### config.mk
export PLATFORM = ihp-sg13g2
export DESIGN_NAME = vpifo_pop_scheduler
export DESIGN_NICKNAME = d
export VERILOG_FILES = /design/src/rtl/vpifo_pop_scheduler.sv
export SDC_FILE = /design/constraint.sdc
export NUM_CORES = 1
export LEC_CHECK = 0
export ABC_AREA = 1
export BUFFER_PORTS_ARGS = -buffer_cell sg13g2_buf_2
export CORE_UTILIZATION = 29
export DETAILED_ROUTE_END_ITERATION = 16
export SKIP_LAST_GASP = 1
export SLEW_MARGIN = 10
export SYNTH_ARGS = -nofsm -noshare
export SYNTH_HDL_FRONTEND = slang
export SYNTH_SLANG_ARGS = --single-unit
### constraint.sdc
create_clock -name i_clk -period 3.65 [get_ports i_clk]
set_clock_uncertainty 0.1 [all_clocks]
set_input_delay 0 -clock i_clk [delete_from_list [all_inputs] [get_ports i_clk]]
set_output_delay 0 -clock i_clk [all_outputs]
set_load 0.1 [all_outputs]
### src/rtl/vpifo_pop_scheduler.sv
// Round-robin pop scheduler for the multi-tree SRAM PIFO, with a credit-protected FWFT output FIFO.
// Optional macro VPIFO_POP_WEIGHT_EN adds i_weight (4b burst weight per tree, 0 treated as 1).
module vpifo_pop_scheduler #(
  parameter int PTW           = 16,
  parameter int TREE_NUM      = 6,
  parameter int TREE_NUM_BITS = $clog2(TREE_NUM),
  parameter int CNT_W         = 12,
  parameter int POP_LAT       = 2,
  parameter int OUT_DEPTH     = 4
) (
  input  logic                     i_clk,
  input  logic                     i_rst,
  input  logic                     i_push_seen,
  input  logic [TREE_NUM_BITS-1:0] i_push_tree,
  input  logic                     i_task_fifo_full,
  output logic                     o_pop,
  output logic [TREE_NUM_BITS-1:0] o_pop_tree,
  input  logic [PTW-1:0]           i_pop_data,
`ifdef VPIFO_POP_WEIGHT_EN
  input  logic [4*TREE_NUM-1:0]    i_weight,
`endif
  output logic                     o_out_valid,
  input  logic                     i_out_ready,
  output logic [PTW-1:0]           o_out_data,
  output logic [TREE_NUM_BITS-1:0] o_out_tree,
  output logic [TREE_NUM-1:0]      o_empty,
  output logic                     o_err
);

  localparam int AW  = (OUT_DEPTH > 1) ? $clog2(OUT_DEPTH) : 1;
  localparam int OCW = $clog2(OUT_DEPTH + 1);
  localparam int CW  = $clog2(OUT_DEPTH + POP_LAT + 2) + 1;
  localparam int TW  = TREE_NUM_BITS + 1;
  localparam int EW  = TREE_NUM_BITS + PTW;

  function automatic logic [TREE_NUM_BITS-1:0] wrap_inc(input logic [TREE_NUM_BITS-1:0] v);
    return (v == TREE_NUM_BITS'(TREE_NUM - 1)) ? '0 : v + TREE_NUM_BITS'(1);
  endfunction

  function automatic logic [AW-1:0] ptr_inc(input logic [AW-1:0] p);
    return (p == AW'(OUT_DEPTH - 1)) ? '0 : p + AW'(1);
  endfunction

  logic [CNT_W-1:0]         cnt_q [TREE_NUM];
  logic [CNT_W-1:0]         cnt_d [TREE_NUM];
  logic [TREE_NUM_BITS-1:0] rr_q, rr_d;
  logic                     pop_q, pop_d;
  logic [TREE_NUM_BITS-1:0] pop_tree_q, pop_tree_d;
  logic [POP_LAT-1:0]       dl_valid_q, dl_valid_d;
  logic [TREE_NUM_BITS-1:0] dl_tree_q [POP_LAT];
  logic [TREE_NUM_BITS-1:0] dl_tree_d [POP_LAT];
  logic [EW-1:0]            mem_q [OUT_DEPTH];
  logic [EW-1:0]            mem_d [OUT_DEPTH];
  logic [AW-1:0]            wr_ptr_q, wr_ptr_d;
  logic [AW-1:0]            rd_ptr_q, rd_ptr_d;
  logic [OCW-1:0]           fifo_cnt_q, fifo_cnt_d;
  logic                     err_q, err_d;

  logic [TREE_NUM-1:0]      elig;
  logic [TW-1:0]            cand;
  logic                     grant_found;
  logic [TREE_NUM_BITS-1:0] grant;
  logic [CW-1:0]            inflight;
  logic [CW-1:0]            outstanding;
  logic                     credit;
  logic                     issue;
  logic                     rd_fire;
  logic                     wr_fire;
  logic                     push_ok;
  logic [TREE_NUM-1:0]      inc_vec;
  logic [TREE_NUM-1:0]      dec_vec;

  always_comb begin
    elig = '0;
    for (int t = 0; t < TREE_NUM; t++) elig[t] = (cnt_q[t] != '0);
  end

  assign o_empty = ~elig;

  // Scan offsets from the far end so the eligible tree nearest the pointer wins.
  always_comb begin
    grant_found = 1'b0;
    grant       = '0;
    cand        = '0;
    for (int i = TREE_NUM - 1; i >= 0; i--) begin
      cand = {1'b0, rr_q} + TW'(i);
      if (cand >= TW'(TREE_NUM)) cand = cand - TW'(TREE_NUM);
      if (elig[cand[TREE_NUM_BITS-1:0]]) begin
        grant_found = 1'b1;
        grant       = cand[TREE_NUM_BITS-1:0];
      end
    end
  end

  // Outstanding work covers the issued pop, the delay line and the FIFO; a word leaving now frees its slot.
  always_comb begin
    rd_fire  = (fifo_cnt_q != '0) && i_out_ready;
    wr_fire  = dl_valid_q[POP_LAT-1];
    inflight = CW'(pop_q);
    for (int s = 0; s < POP_LAT; s++) inflight = inflight + CW'(dl_valid_q[s]);
    outstanding = inflight + CW'(fifo_cnt_q) - CW'(rd_fire);
    credit      = (outstanding < CW'(OUT_DEPTH));
    issue       = grant_found && !i_task_fifo_full && credit;
  end

  always_comb begin
    err_d   = err_q;
    push_ok = i_push_seen && ({1'b0, i_push_tree} < TW'(TREE_NUM));
    inc_vec = '0;
    dec_vec = '0;
    if (i_push_seen && !push_ok) err_d = 1'b1;
    for (int t = 0; t < TREE_NUM; t++) begin
      cnt_d[t]   = cnt_q[t];
      inc_vec[t] = push_ok && (i_push_tree == TREE_NUM_BITS'(t));
      dec_vec[t] = issue && (grant == TREE_NUM_BITS'(t));
      if (inc_vec[t] && !dec_vec[t]) begin
        if (&cnt_q[t]) err_d = 1'b1;
        else           cnt_d[t] = cnt_q[t] + CNT_W'(1);
      end else if (dec_vec[t] && !inc_vec[t]) begin
        cnt_d[t] = cnt_q[t] - CNT_W'(1);
      end
    end
  end

  always_comb begin
    pop_d      = issue;
    pop_tree_d = issue ? grant : pop_tree_q;
  end

`ifdef VPIFO_POP_WEIGHT_EN
  logic [3:0] burst_q, burst_d, burst_next, grant_w;

  // The pointer parks on the granted tree until its burst is used up, it empties, or issue stalls.
  always_comb begin
    grant_w = 4'd1;
    for (int t = 0; t < TREE_NUM; t++) begin
      if ((grant == TREE_NUM_BITS'(t)) && (i_weight[4*t +: 4] != 4'd0)) grant_w = i_weight[4*t +: 4];
    end
    burst_next = ((grant == rr_q) ? burst_q : 4'd0) + 4'd1;
    rr_d       = rr_q;
    burst_d    = burst_q;
    if (issue) begin
      if (burst_next >= grant_w) begin
        rr_d    = wrap_inc(grant);
        burst_d = '0;
      end else begin
        rr_d    = grant;
        burst_d = burst_next;
      end
    end else if (burst_q != '0) begin
      rr_d    = wrap_inc(rr_q);
      burst_d = '0;
    end
  end

  always_ff @(posedge i_clk) begin
    if (i_rst) burst_q <= '0;
    else       burst_q <= burst_d;
  end
`else
  always_comb begin
    rr_d = rr_q;
    if (issue) rr_d = wrap_inc(grant);
  end
`endif

  always_comb begin
    dl_valid_d[0] = pop_q;
    dl_tree_d[0]  = pop_tree_q;
    for (int s = 1; s < POP_LAT; s++) begin
      dl_valid_d[s] = dl_valid_q[s-1];
      dl_tree_d[s]  = dl_tree_q[s-1];
    end
  end

  always_comb begin
    for (int e = 0; e < OUT_DEPTH; e++) mem_d[e] = mem_q[e];
    wr_ptr_d   = wr_ptr_q;
    rd_ptr_d   = rd_ptr_q;
    fifo_cnt_d = fifo_cnt_q;
    if (wr_fire) begin
      mem_d[wr_ptr_q] = {dl_tree_q[POP_LAT-1], i_pop_data};
      wr_ptr_d        = ptr_inc(wr_ptr_q);
    end
    if (rd_fire) rd_ptr_d = ptr_inc(rd_ptr_q);
    if (wr_fire && !rd_fire)      fifo_cnt_d = fifo_cnt_q + OCW'(1);
    else if (!wr_fire && rd_fire) fifo_cnt_d = fifo_cnt_q - OCW'(1);
  end

  always_ff @(posedge i_clk) begin
    if (i_rst) begin
      for (int t = 0; t < TREE_NUM; t++) cnt_q[t] <= '0;
      rr_q       <= '0;
      pop_q      <= 1'b0;
      pop_tree_q <= '0;
      dl_valid_q <= '0;
      for (int s = 0; s < POP_LAT; s++) dl_tree_q[s] <= '0;
      for (int e = 0; e < OUT_DEPTH; e++) mem_q[e] <= '0;
      wr_ptr_q   <= '0;
      rd_ptr_q   <= '0;
      fifo_cnt_q <= '0;
      err_q      <= 1'b0;
    end else begin
      for (int t = 0; t < TREE_NUM; t++) cnt_q[t] <= cnt_d[t];
      rr_q       <= rr_d;
      pop_q      <= pop_d;
      pop_tree_q <= pop_tree_d;
      dl_valid_q <= dl_valid_d;
      for (int s = 0; s < POP_LAT; s++) dl_tree_q[s] <= dl_tree_d[s];
      for (int e = 0; e < OUT_DEPTH; e++) mem_q[e] <= mem_d[e];
      wr_ptr_q   <= wr_ptr_d;
      rd_ptr_q   <= rd_ptr_d;
      fifo_cnt_q <= fifo_cnt_d;
      err_q      <= err_d;
    end
  end

  assign o_pop       = pop_q;
  assign o_pop_tree  = pop_tree_q;
  assign o_err       = err_q;
  assign o_out_valid = (fifo_cnt_q != '0);
  assign {o_out_tree, o_out_data} = o_out_valid ? mem_q[rd_ptr_q] : '0;

endmodule

==> results of run 1 <==
[worst max-delay path, stage by stage (launching register included)]
cell	delay (ps)
sg13g2_dfrbpq_1	210
sg13g2_buf_1	200
sg13g2_nand2_2	120
sg13g2_nor2_1	100
sg13g2_a21oi_2	70
sg13g2_inv_2	60
sg13g2_nand3_1	140
sg13g2_nand3_1	130
sg13g2_nand2b_1	100
sg13g2_a21oi_1	70
sg13g2_nor2b_2	70
sg13g2_nand2_2	120
sg13g2_nor2_1	100
sg13g2_nand2_2	90
sg13g2_nand2_2	140
sg13g2_buf_1	230
sg13g2_nor2_1	80
sg13g2_nor2_1	110
sg13g2_nand2_1	90
sg13g2_o21ai_1	200
sg13g2_a22oi_1	170
sg13g2_o21ai_1	160
sg13g2_o21ai_1	80
sg13g2_a21oi_1	60
[flip-flops by register name (all words and copies together) (netlist names), named ones only]
name,cells
o_pop_tree,3
dl_tree_q,6
rd_ptr_q,2
o_err,1
fifo_cnt_q,3
rr_q,3
o_pop,1
mem_q,76
dl_valid_q,2
cnt_q,72
wr_ptr_q,2
[power breakdown]
part	total (mW)	internal (mW)	switching, mW
clock	1.94	1.31	0.628
sequential	3.17	2.98	0.197
combinational	3.60	1.21	2.39
total	8.71	5.50	3.22
[Yosys cell counts, drive strengths merged]
| library cell | number |
|---|---|
| and3 | 2 |
| nand4 | 20 |
| xnor2 | 89 |
| tiehi | 1 |
| nor2 | 116 |
| nor2b | 34 |
| nand3b | 5 |
| or2 | 1 |
| or3 | 1 |
| a21oi | 230 |
| and2 | 8 |
| a22oi | 4 |
| dfrbpq | 173 |
| o21ai | 239 |
| nand3 | 59 |
| nand2 | 176 |
| inv | 197 |
| nor4 | 16 |
| nor3 | 17 |
| buf | 91 |
| nand2b | 21 |
| xor2 | 14 |
[worst max-delay path by stage]
stage | endpoint | startpoint | cells past startpoint
finish | cnt_q[5][11] | rr_q[0] | 23
global route | cnt_q[0][10] | rr_q[0] | 24
detailed placement | cnt_q[5][11] | rr_q[0] | 23
global placement | cnt_q[5][11] | rr_q[0] | 24
CTS | cnt_q[5][11] | rr_q[0] | 23
floorplan | cnt_q[2][11] | cnt_q[4][4] | 31
[placed cells by master (no fill, tap or decap), types with 14 or more instances in the layout]
cell type and count:
sg13g2_o21ai_1 239, sg13g2_a21oi_1 224, sg13g2_inv_1 186, sg13g2_dfrbpq_1 173, sg13g2_tiehi 173, sg13g2_nand2_1 130
sg13g2_buf_1 100, sg13g2_nor2_1 90, sg13g2_xnor2_1 89, sg13g2_nand3_1 59, sg13g2_buf_2 55, sg13g2_nand2_2 46
sg13g2_buf_8 33, sg13g2_nor2b_1 30, sg13g2_nor2_2 26, sg13g2_dlygate4sd3_1 25, sg13g2_nand4_1 20, sg13g2_inv_2 19
sg13g2_nand2b_1 18, sg13g2_buf_16 16, sg13g2_nor3_1 14, sg13g2_nor4_1 14, sg13g2_xor2_1 14
[repair_timing]
item	in CTS	in global routing
hold buffers	25	0
hold endpoints to repair	93	0
setup buffers	0	0
[cells by family after synthesis]
logic type | Yosys count | share of synthesized area, %
AOI/OAI and AO/OA | 473 | 21.09
buffers and inverters | 288 | 9.765
and+or+nand+nor | 476 | 20.55
other | 1 | 0.03535
xor gates and xnor gates | 103 | 7.282
DFF | 173 | 41.28
[routing by layer]
layer	wire length (µm)	global-route usage, %
Metal5	16	0
Metal2	19150	12.63
Metal3	16360	8.835
Metal4	661	0.05643
[final cells by class]
cell class              instances  area, µm²
flip-flops and latches        173       8475
fillers                      4579      46110
inverters                     197       1141
multi-input cells            1052      10040
clock buffers                  49       1504
clock inverters                13      70.76
tie cells                     173       1256
repair buffers                180       1633
[stage by stage]
stage | cells | setup WS, ps
after floorplan | 1686 | 933.7
after global routing | 1837 | 174.2
after global placement | 1750 | 616.3
final | 1837 | 515.7
after detailed placement | 1750 | 558.7
after CTS | 1837 | 540.0
==> impl_metrics.xml, run 1 <==
<?xml version="1.0" encoding="UTF-8"?>
<metrics>
  <group name="clock_network">
    <metric name="cts_inserted_buffers" unit="">49</metric>
    <metric name="clock_tree.buffer_depth" unit="">3</metric>
    <metric name="worst_setup_hold_path_clk_slew" unit="ps">30</metric>
    <metric name="cts_num_sinks" unit="">173</metric>
    <metric name="number_of_gates_resized_after_cts" unit="">0</metric>
    <metric name="worst_skew_pair.late_latency" unit="ps">370</metric>
    <metric name="clock_tree_from_tritoncts" unit="">done</metric>
    <metric name="cts_root_buf" unit="">sg13g2_buf_8</metric>
    <metric name="cts_htree_levels" unit="">5</metric>
  </group>
  <group name="global_routing">
    <metric name="wire_length_of_the_first_global_routing_pass" unit="mm">59.93</metric>
    <metric name="grt_antenna_before_repair" unit="">0</metric>
    <metric name="grt_start_max_net_pins" unit="">17</metric>
    <metric name="first_global_vias" unit="">10405</metric>
    <metric name="grtUsageTotal" unit="%">5.296</metric>
    <metric name="grt_overflow_total" unit="">0</metric>
  </group>
  <group name="timing">
    <metric name="final_number_of_setup_violating_endpoints" unit="">0</metric>
    <metric name="fmax" unit="MHz">319.0</metric>
    <metric name="worst_slew_margin_rel" unit="%">82.72</metric>
    <metric name="final.period_utilization" unit="%">85.87</metric>
    <metric name="timing.setup.tns" unit="ps">0</metric>
    <metric name="min_period" unit="ps">3134</metric>
    <metric name="drv_slew" unit="">0</metric>
    <metric name="pins_over_their_fanout_limit" unit="">1</metric>
    <metric name="rsz0062_at_grt" unit="">no</metric>
    <metric name="worst_pin_slew" unit="ps">433.2</metric>
    <metric name="hold_violations" unit="">0</metric>
    <metric name="fin_hold_ws" unit="ps">96.64</metric>
  </group>
  <group name="cells_and_area">
    <metric name="final_core_util" unit="%">34.35</metric>
    <metric name="postLayoutCellArea" unit="µm²">24120</metric>
    <metric name="areaGrowthSynthToFinish" unit="%">17.50</metric>
    <metric name="fraction_of_final_layout_cells_sized_beyond_drive_strength_1" unit="%">11.87</metric>
    <metric name="final_nets" unit="">1850</metric>
    <metric name="antenna_cells_inserted" unit="">0</metric>
  </group>
  <group name="place">
    <metric name="routabilityCongestion" unit="">0.4960</metric>
    <metric name="placement.cell_area" unit="µm²">22140</metric>
    <metric name="dp_hpwl" unit="mm">28.62</metric>
    <metric name="port_buffers" unit="">54</metric>
  </group>
  <group name="drt">
    <metric name="drc" unit="">0</metric>
    <metric name="drt_wl_total" unit="mm">36.19</metric>
    <metric name="routed-via-count" unit="">10190</metric>
    <metric name="dr.pass1.iters" unit="">4</metric>
    <metric name="routed_via_density" unit="">5.547</metric>
    <metric name="ant_nets" unit="">0</metric>
    <metric name="initialDrtViolationCount" unit="">476</metric>
    <metric name="post_drt_wl_per_cell" unit="µm">19.70</metric>
  </group>
  <group name="critical_path">
    <metric name="path_max_fanout" unit="">8</metric>
    <metric name="worstRegToRegCells" unit="">23</metric>
    <metric name="crit_path_end_kind" unit="">flip-flop</metric>
    <metric name="r2r_slack" unit="ps">520</metric>
    <metric name="crit_arrival" unit="ps">3280</metric>
    <metric name="worstSetupPathType" unit="">flip-flop to flip-flop</metric>
    <metric name="reg2reg_from" unit="">rr_q[0]</metric>
    <metric name="reg2reg_to" unit="">cnt_q[5][11]</metric>
    <metric name="timing.critical_path.required" unit="ps">3800</metric>
    <metric name="cp-start-kind" unit="">flip-flop</metric>
  </group>
  <group name="synthesis">
    <metric name="yosys_register_bits" unit="">173</metric>
    <metric name="synth_cell_type_count" unit="">35</metric>
    <metric name="yosysTopAreaCellShare" unit="%">41.28</metric>
    <metric name="postSynthCellCount" unit="">1514</metric>
    <metric name="netlist_top_cells_area" unit="">sg13g2_dfrbpq_1, sg13g2_o21ai_1, sg13g2_a21oi_1, sg13g2_xnor2_1, sg13g2_nand2_1</metric>
    <metric name="synth.cell_area" unit="µm²">20530</metric>
    <metric name="ys_warn_count" unit="">1</metric>
    <metric name="post_synth.cell_area_avg" unit="µm²">13.56</metric>
    <metric name="synth.yosys.seq_area_share" unit="%">41.28</metric>
    <metric name="synth_top_area_cell" unit="">sg13g2_dfrbpq_1</metric>
  </group>
  <group name="floorplanning">
    <metric name="nWellTaps" unit="">0</metric>
    <metric name="design.core.area" unit="µm²">70240</metric>
    <metric name="design.portCount" unit="">55</metric>
    <metric name="die_span_y" unit="µm">301.1</metric>
    <metric name="die-area" unit="µm²">90650</metric>
    <metric name="fp.dieW" unit="µm">301.1</metric>
    <metric name="rows" unit="">70</metric>
    <metric name="floorplan.initialDensity" unit="%">29.23</metric>
  </group>
  <group name="pwr">
    <metric name="peakVddDrop" unit="µV">8812</metric>
    <metric name="total_chip_power" unit="mW">8.715</metric>
    <metric name="power.density_cell_area" unit="nW/µm²">361.2</metric>
    <metric name="p_leak" unit="nW">3003</metric>
  </group>
  <group name="min_path">
    <metric name="hold_path_depth" unit="">4</metric>
    <metric name="worstHoldPathType" unit="">primary input to flip-flop</metric>
    <metric name="hold_path.startpoint" unit="">i_pop_data[8]</metric>
    <metric name="worst_hold_path.endpoint" unit="">mem_q[3][8]</metric>
  </group>
  <group name="run">
    <metric name="drv_cap" unit="">0</metric>
  </group>
  <group name="outcome">
    <metric name="failed_checks" unit="">fanout limit</metric>
    <metric name="run_status" unit="">finished, violations left</metric>
  </group>
</metrics>
Power figures use the tool's default switching activity.
==> run 2: changes to the inputs <==
CORE_UTILIZATION = 55   (was 29)
PLACE_DENSITY = 0.74   (was unset)
==> run 2 against run 1 <==
Net effect: the flow still finishes with violations (fanout limit); largest power group unchanged; clock power hardly changed; sequential power about the same; combinational power about the same; clock-buffer cell count unchanged; worst hold slack worse by 52 ps; cell count is 0.22% lower; highest routed layer unchanged; die area is 43% lower; via count increased by 1.9%; critical path depth increased by 6; cell area fell by 0.28%.
==> impl_metrics.xml, run 2 (synthesis results as in run 1) <==
<?xml version="1.0" encoding="UTF-8"?>
<metrics>
  <group name="outcome">
    <metric name="run_status" unit="">finished, violations left</metric>
    <metric name="failed_checks" unit="">fanout limit</metric>
  </group>
  <group name="drt">
    <metric name="metal4RoutedLength" unit="mm">1.211</metric>
    <metric name="ant_nets" unit="">0</metric>
    <metric name="routed-via-count" unit="">10383</metric>
    <metric name="initialDrtViolationCount" unit="">609</metric>
    <metric name="metal3_length" unit="mm">14.68</metric>
    <metric name="dr.pass1.iters" unit="">5</metric>
    <metric name="wl_on_metal2" unit="mm">20.43</metric>
    <metric name="drt_wl_total" unit="mm">36.39</metric>
    <metric name="post_drt_wl_per_cell" unit="µm">19.85</metric>
    <metric name="routed_via_density" unit="">5.664</metric>
    <metric name="top_layer" unit="">Metal5</metric>
    <metric name="drc" unit="">0</metric>
  </group>
  <group name="global_routing">
    <metric name="wire_length_of_the_first_global_routing_pass" unit="mm">59.75</metric>
    <metric name="grt_antenna_before_repair" unit="">0</metric>
    <metric name="grt_start_max_net_pins" unit="">17</metric>
    <metric name="grt_overflow_total" unit="">0</metric>
    <metric name="first_global_vias" unit="">10058</metric>
    <metric name="grtUsageTotal" unit="%">9.330</metric>
  </group>
  <group name="critical_path">
    <metric name="path_max_fanout" unit="">8</metric>
    <metric name="timing.critical_path.required" unit="ps">3800</metric>
    <metric name="critPathMaxStageDelay" unit="ps">270</metric>
    <metric name="crit_startpoint" unit="">rr_q[0]</metric>
    <metric name="timing.critical_path.mode_cell" unit="">sg13g2_nand2_1</metric>
    <metric name="worstSetupPathType" unit="">flip-flop to flip-flop</metric>
    <metric name="cp-start-kind" unit="">flip-flop</metric>
    <metric name="reg2reg_from" unit="">rr_q[0]</metric>
    <metric name="crit_path_end_kind" unit="">flip-flop</metric>
    <metric name="crit_arrival" unit="ps">3310</metric>
    <metric name="highest_delay_cell_along_the_critical_path" unit="">sg13g2_dfrbpq_1</metric>
  </group>
  <group name="cells_and_area">
    <metric name="largest_register_ffs" unit="">76</metric>
    <metric name="leading_cell_types_in_the_layout_fill_and_taps_excluded" unit="">sg13g2_o21ai_1, sg13g2_a21oi_1, sg13g2_inv_1, sg13g2_dfrbpq_1, sg13g2_tiehi</metric>
    <metric name="biggestRegsByFlops" unit="">mem_q: 76 flops, cnt_q: 72 flops, dl_tree_q: 6 flops</metric>
    <metric name="final_nets" unit="">1846</metric>
    <metric name="fraction_of_final_layout_cells_sized_beyond_drive_strength_1" unit="%">11.84</metric>
    <metric name="top_register" unit="">mem_q</metric>
    <metric name="final_common_cell" unit="">sg13g2_o21ai_1</metric>
    <metric name="areaGrowthSynthToFinish" unit="%">17.17</metric>
    <metric name="antenna_cells_inserted" unit="">0</metric>
  </group>
  <group name="pwr">
    <metric name="p_leak" unit="nW">904.6</metric>
    <metric name="peakVddDrop" unit="µV">7195</metric>
    <metric name="power.density_cell_area" unit="nW/µm²">361.7</metric>
  </group>
  <group name="floorplanning">
    <metric name="rows" unit="">50</metric>
    <metric name="design.portCount" unit="">55</metric>
    <metric name="floorplan.initialDensity" unit="%">56.44</metric>
    <metric name="design.core.area" unit="µm²">36380</metric>
    <metric name="nWellTaps" unit="">0</metric>
    <metric name="die_span_y" unit="µm">228.2</metric>
    <metric name="die-area" unit="µm²">52080</metric>
    <metric name="fp.dieW" unit="µm">228.2</metric>
  </group>
  <group name="clock_network">
    <metric name="cts_inserted_buffers" unit="">49</metric>
    <metric name="clock_tree.buffer_depth" unit="">3</metric>
    <metric name="cts_htree_levels" unit="">5</metric>
    <metric name="worst_setup_hold_path_clk_slew" unit="ps">30</metric>
    <metric name="cts_root_buf" unit="">sg13g2_buf_8</metric>
    <metric name="clock_tree_from_tritoncts" unit="">done</metric>
    <metric name="cts_num_sinks" unit="">173</metric>
    <metric name="worst_skew_pair.late_latency" unit="ps">370</metric>
  </group>
  <group name="timing">
    <metric name="drv_slew" unit="">0</metric>
    <metric name="fin_hold_ws" unit="ps">44.28</metric>
    <metric name="worst_slew_margin_rel" unit="%">83.74</metric>
    <metric name="timing.setup.tns" unit="ps">0</metric>
    <metric name="pins_over_their_fanout_limit" unit="">1</metric>
    <metric name="fmax" unit="MHz">317.1</metric>
    <metric name="hold_violations" unit="">0</metric>
    <metric name="rsz0062_at_grt" unit="">no</metric>
    <metric name="final_number_of_setup_violating_endpoints" unit="">0</metric>
    <metric name="worst_pin_slew" unit="ps">407.6</metric>
    <metric name="final.period_utilization" unit="%">86.40</metric>
    <metric name="min_period" unit="ps">3153</metric>
  </group>
  <group name="min_path">
    <metric name="hold_path.startpoint" unit="">i_push_tree[2]</metric>
    <metric name="worstHoldPathType" unit="">primary input to flip-flop</metric>
  </group>
  <group name="place">
    <metric name="routabilityCongestion" unit="">0.4701</metric>
    <metric name="port_buffers" unit="">54</metric>
    <metric name="dp_hpwl" unit="mm">27.86</metric>
  </group>
  <group name="run">
    <metric name="drv_cap" unit="">0</metric>
  </group>
</metrics>
-- run 2: cell count changes in the layout (fill, tap and decap cells not counted) --
cell                  delta
sg13g2_buf_1             +1
sg13g2_dlygate4sd3_1     -4
sg13g2_buf_2             -1
-- run 2: final cells by class --
cell class | count | area, µm²
Clock inverter | 13 | 70.76
Tie cell | 173 | 1256
Timing Repair Buffer | 176 | 1566
Inverter | 197 | 1141
Fill cell | 1851 | 12320
Clock buffer | 49 | 1504
Multi-Input combinational cell | 1052 | 10040
Sequential cell | 173 | 8475
-- run 2: per-layer routing --
metal	vias to the layer above	GRT usage (%)
Metal5	-	0
Metal4	5	0
Metal3	230	13.53
Metal2	4577	24.97
Metal1	5571	-
-- run 2: through the flow --
| step | instance area, µm² | std cells | worst slack [ps] | utilization, % | total power [mW] |
|---|---|---|---|---|---|
| final | 24060 | 1833 | 496.6 | 66.13 | 8.701 |
| after global routing | 24060 | 1833 | 140.2 | 66.13 | 9.213 |
| after CTS | 24060 | 1833 | 524.7 | 66.13 | 8.727 |
| after detailed placement | 22140 | 1750 | 532.9 | 60.86 | 6.732 |
| after global placement | 22140 | 1750 | 535.5 | 60.86 | 6.679 |
| after floorplan | 21780 | 1686 | 933.7 | - | 6.083 |
-- run 2: what timing repair did --
action / in CTS / in global routing
setup buffers: 0 / 0
hold buffers: 21 / 0
resized for setup: 0 / 0
hold endpoints to repair: 87 / 0
-- run 2: critical path, delay by kind of cell, from the launching register on --
family	cells	cell delay, ps
xor gates and xnor gates	1	170
AOI/OAI and AO/OA	1	110
DFF	1	270
and+or+nand+nor	23	1860
buffers and inverters	4	540
-- run 2: power breakdown --
part / internal [mW] / total (mW) / switching (mW)
sequential: 2.98 / 3.18 / 0.202
combinational: 1.20 / 3.58 / 2.37
clock: 1.31 / 1.95 / 0.634
total: 5.49 / 8.70 / 3.21
-- run 2: final timing paths --
path                            depth (start not counted)  slack, ps              end
worst max-delay path                                   29        500     cnt_q[0][11]
worst min register to register                          1        160  dl_tree_q[0][5]
worst max register to register                         29        500     cnt_q[0][11]
worst min-delay path                                    4         40      cnt_q[1][1]
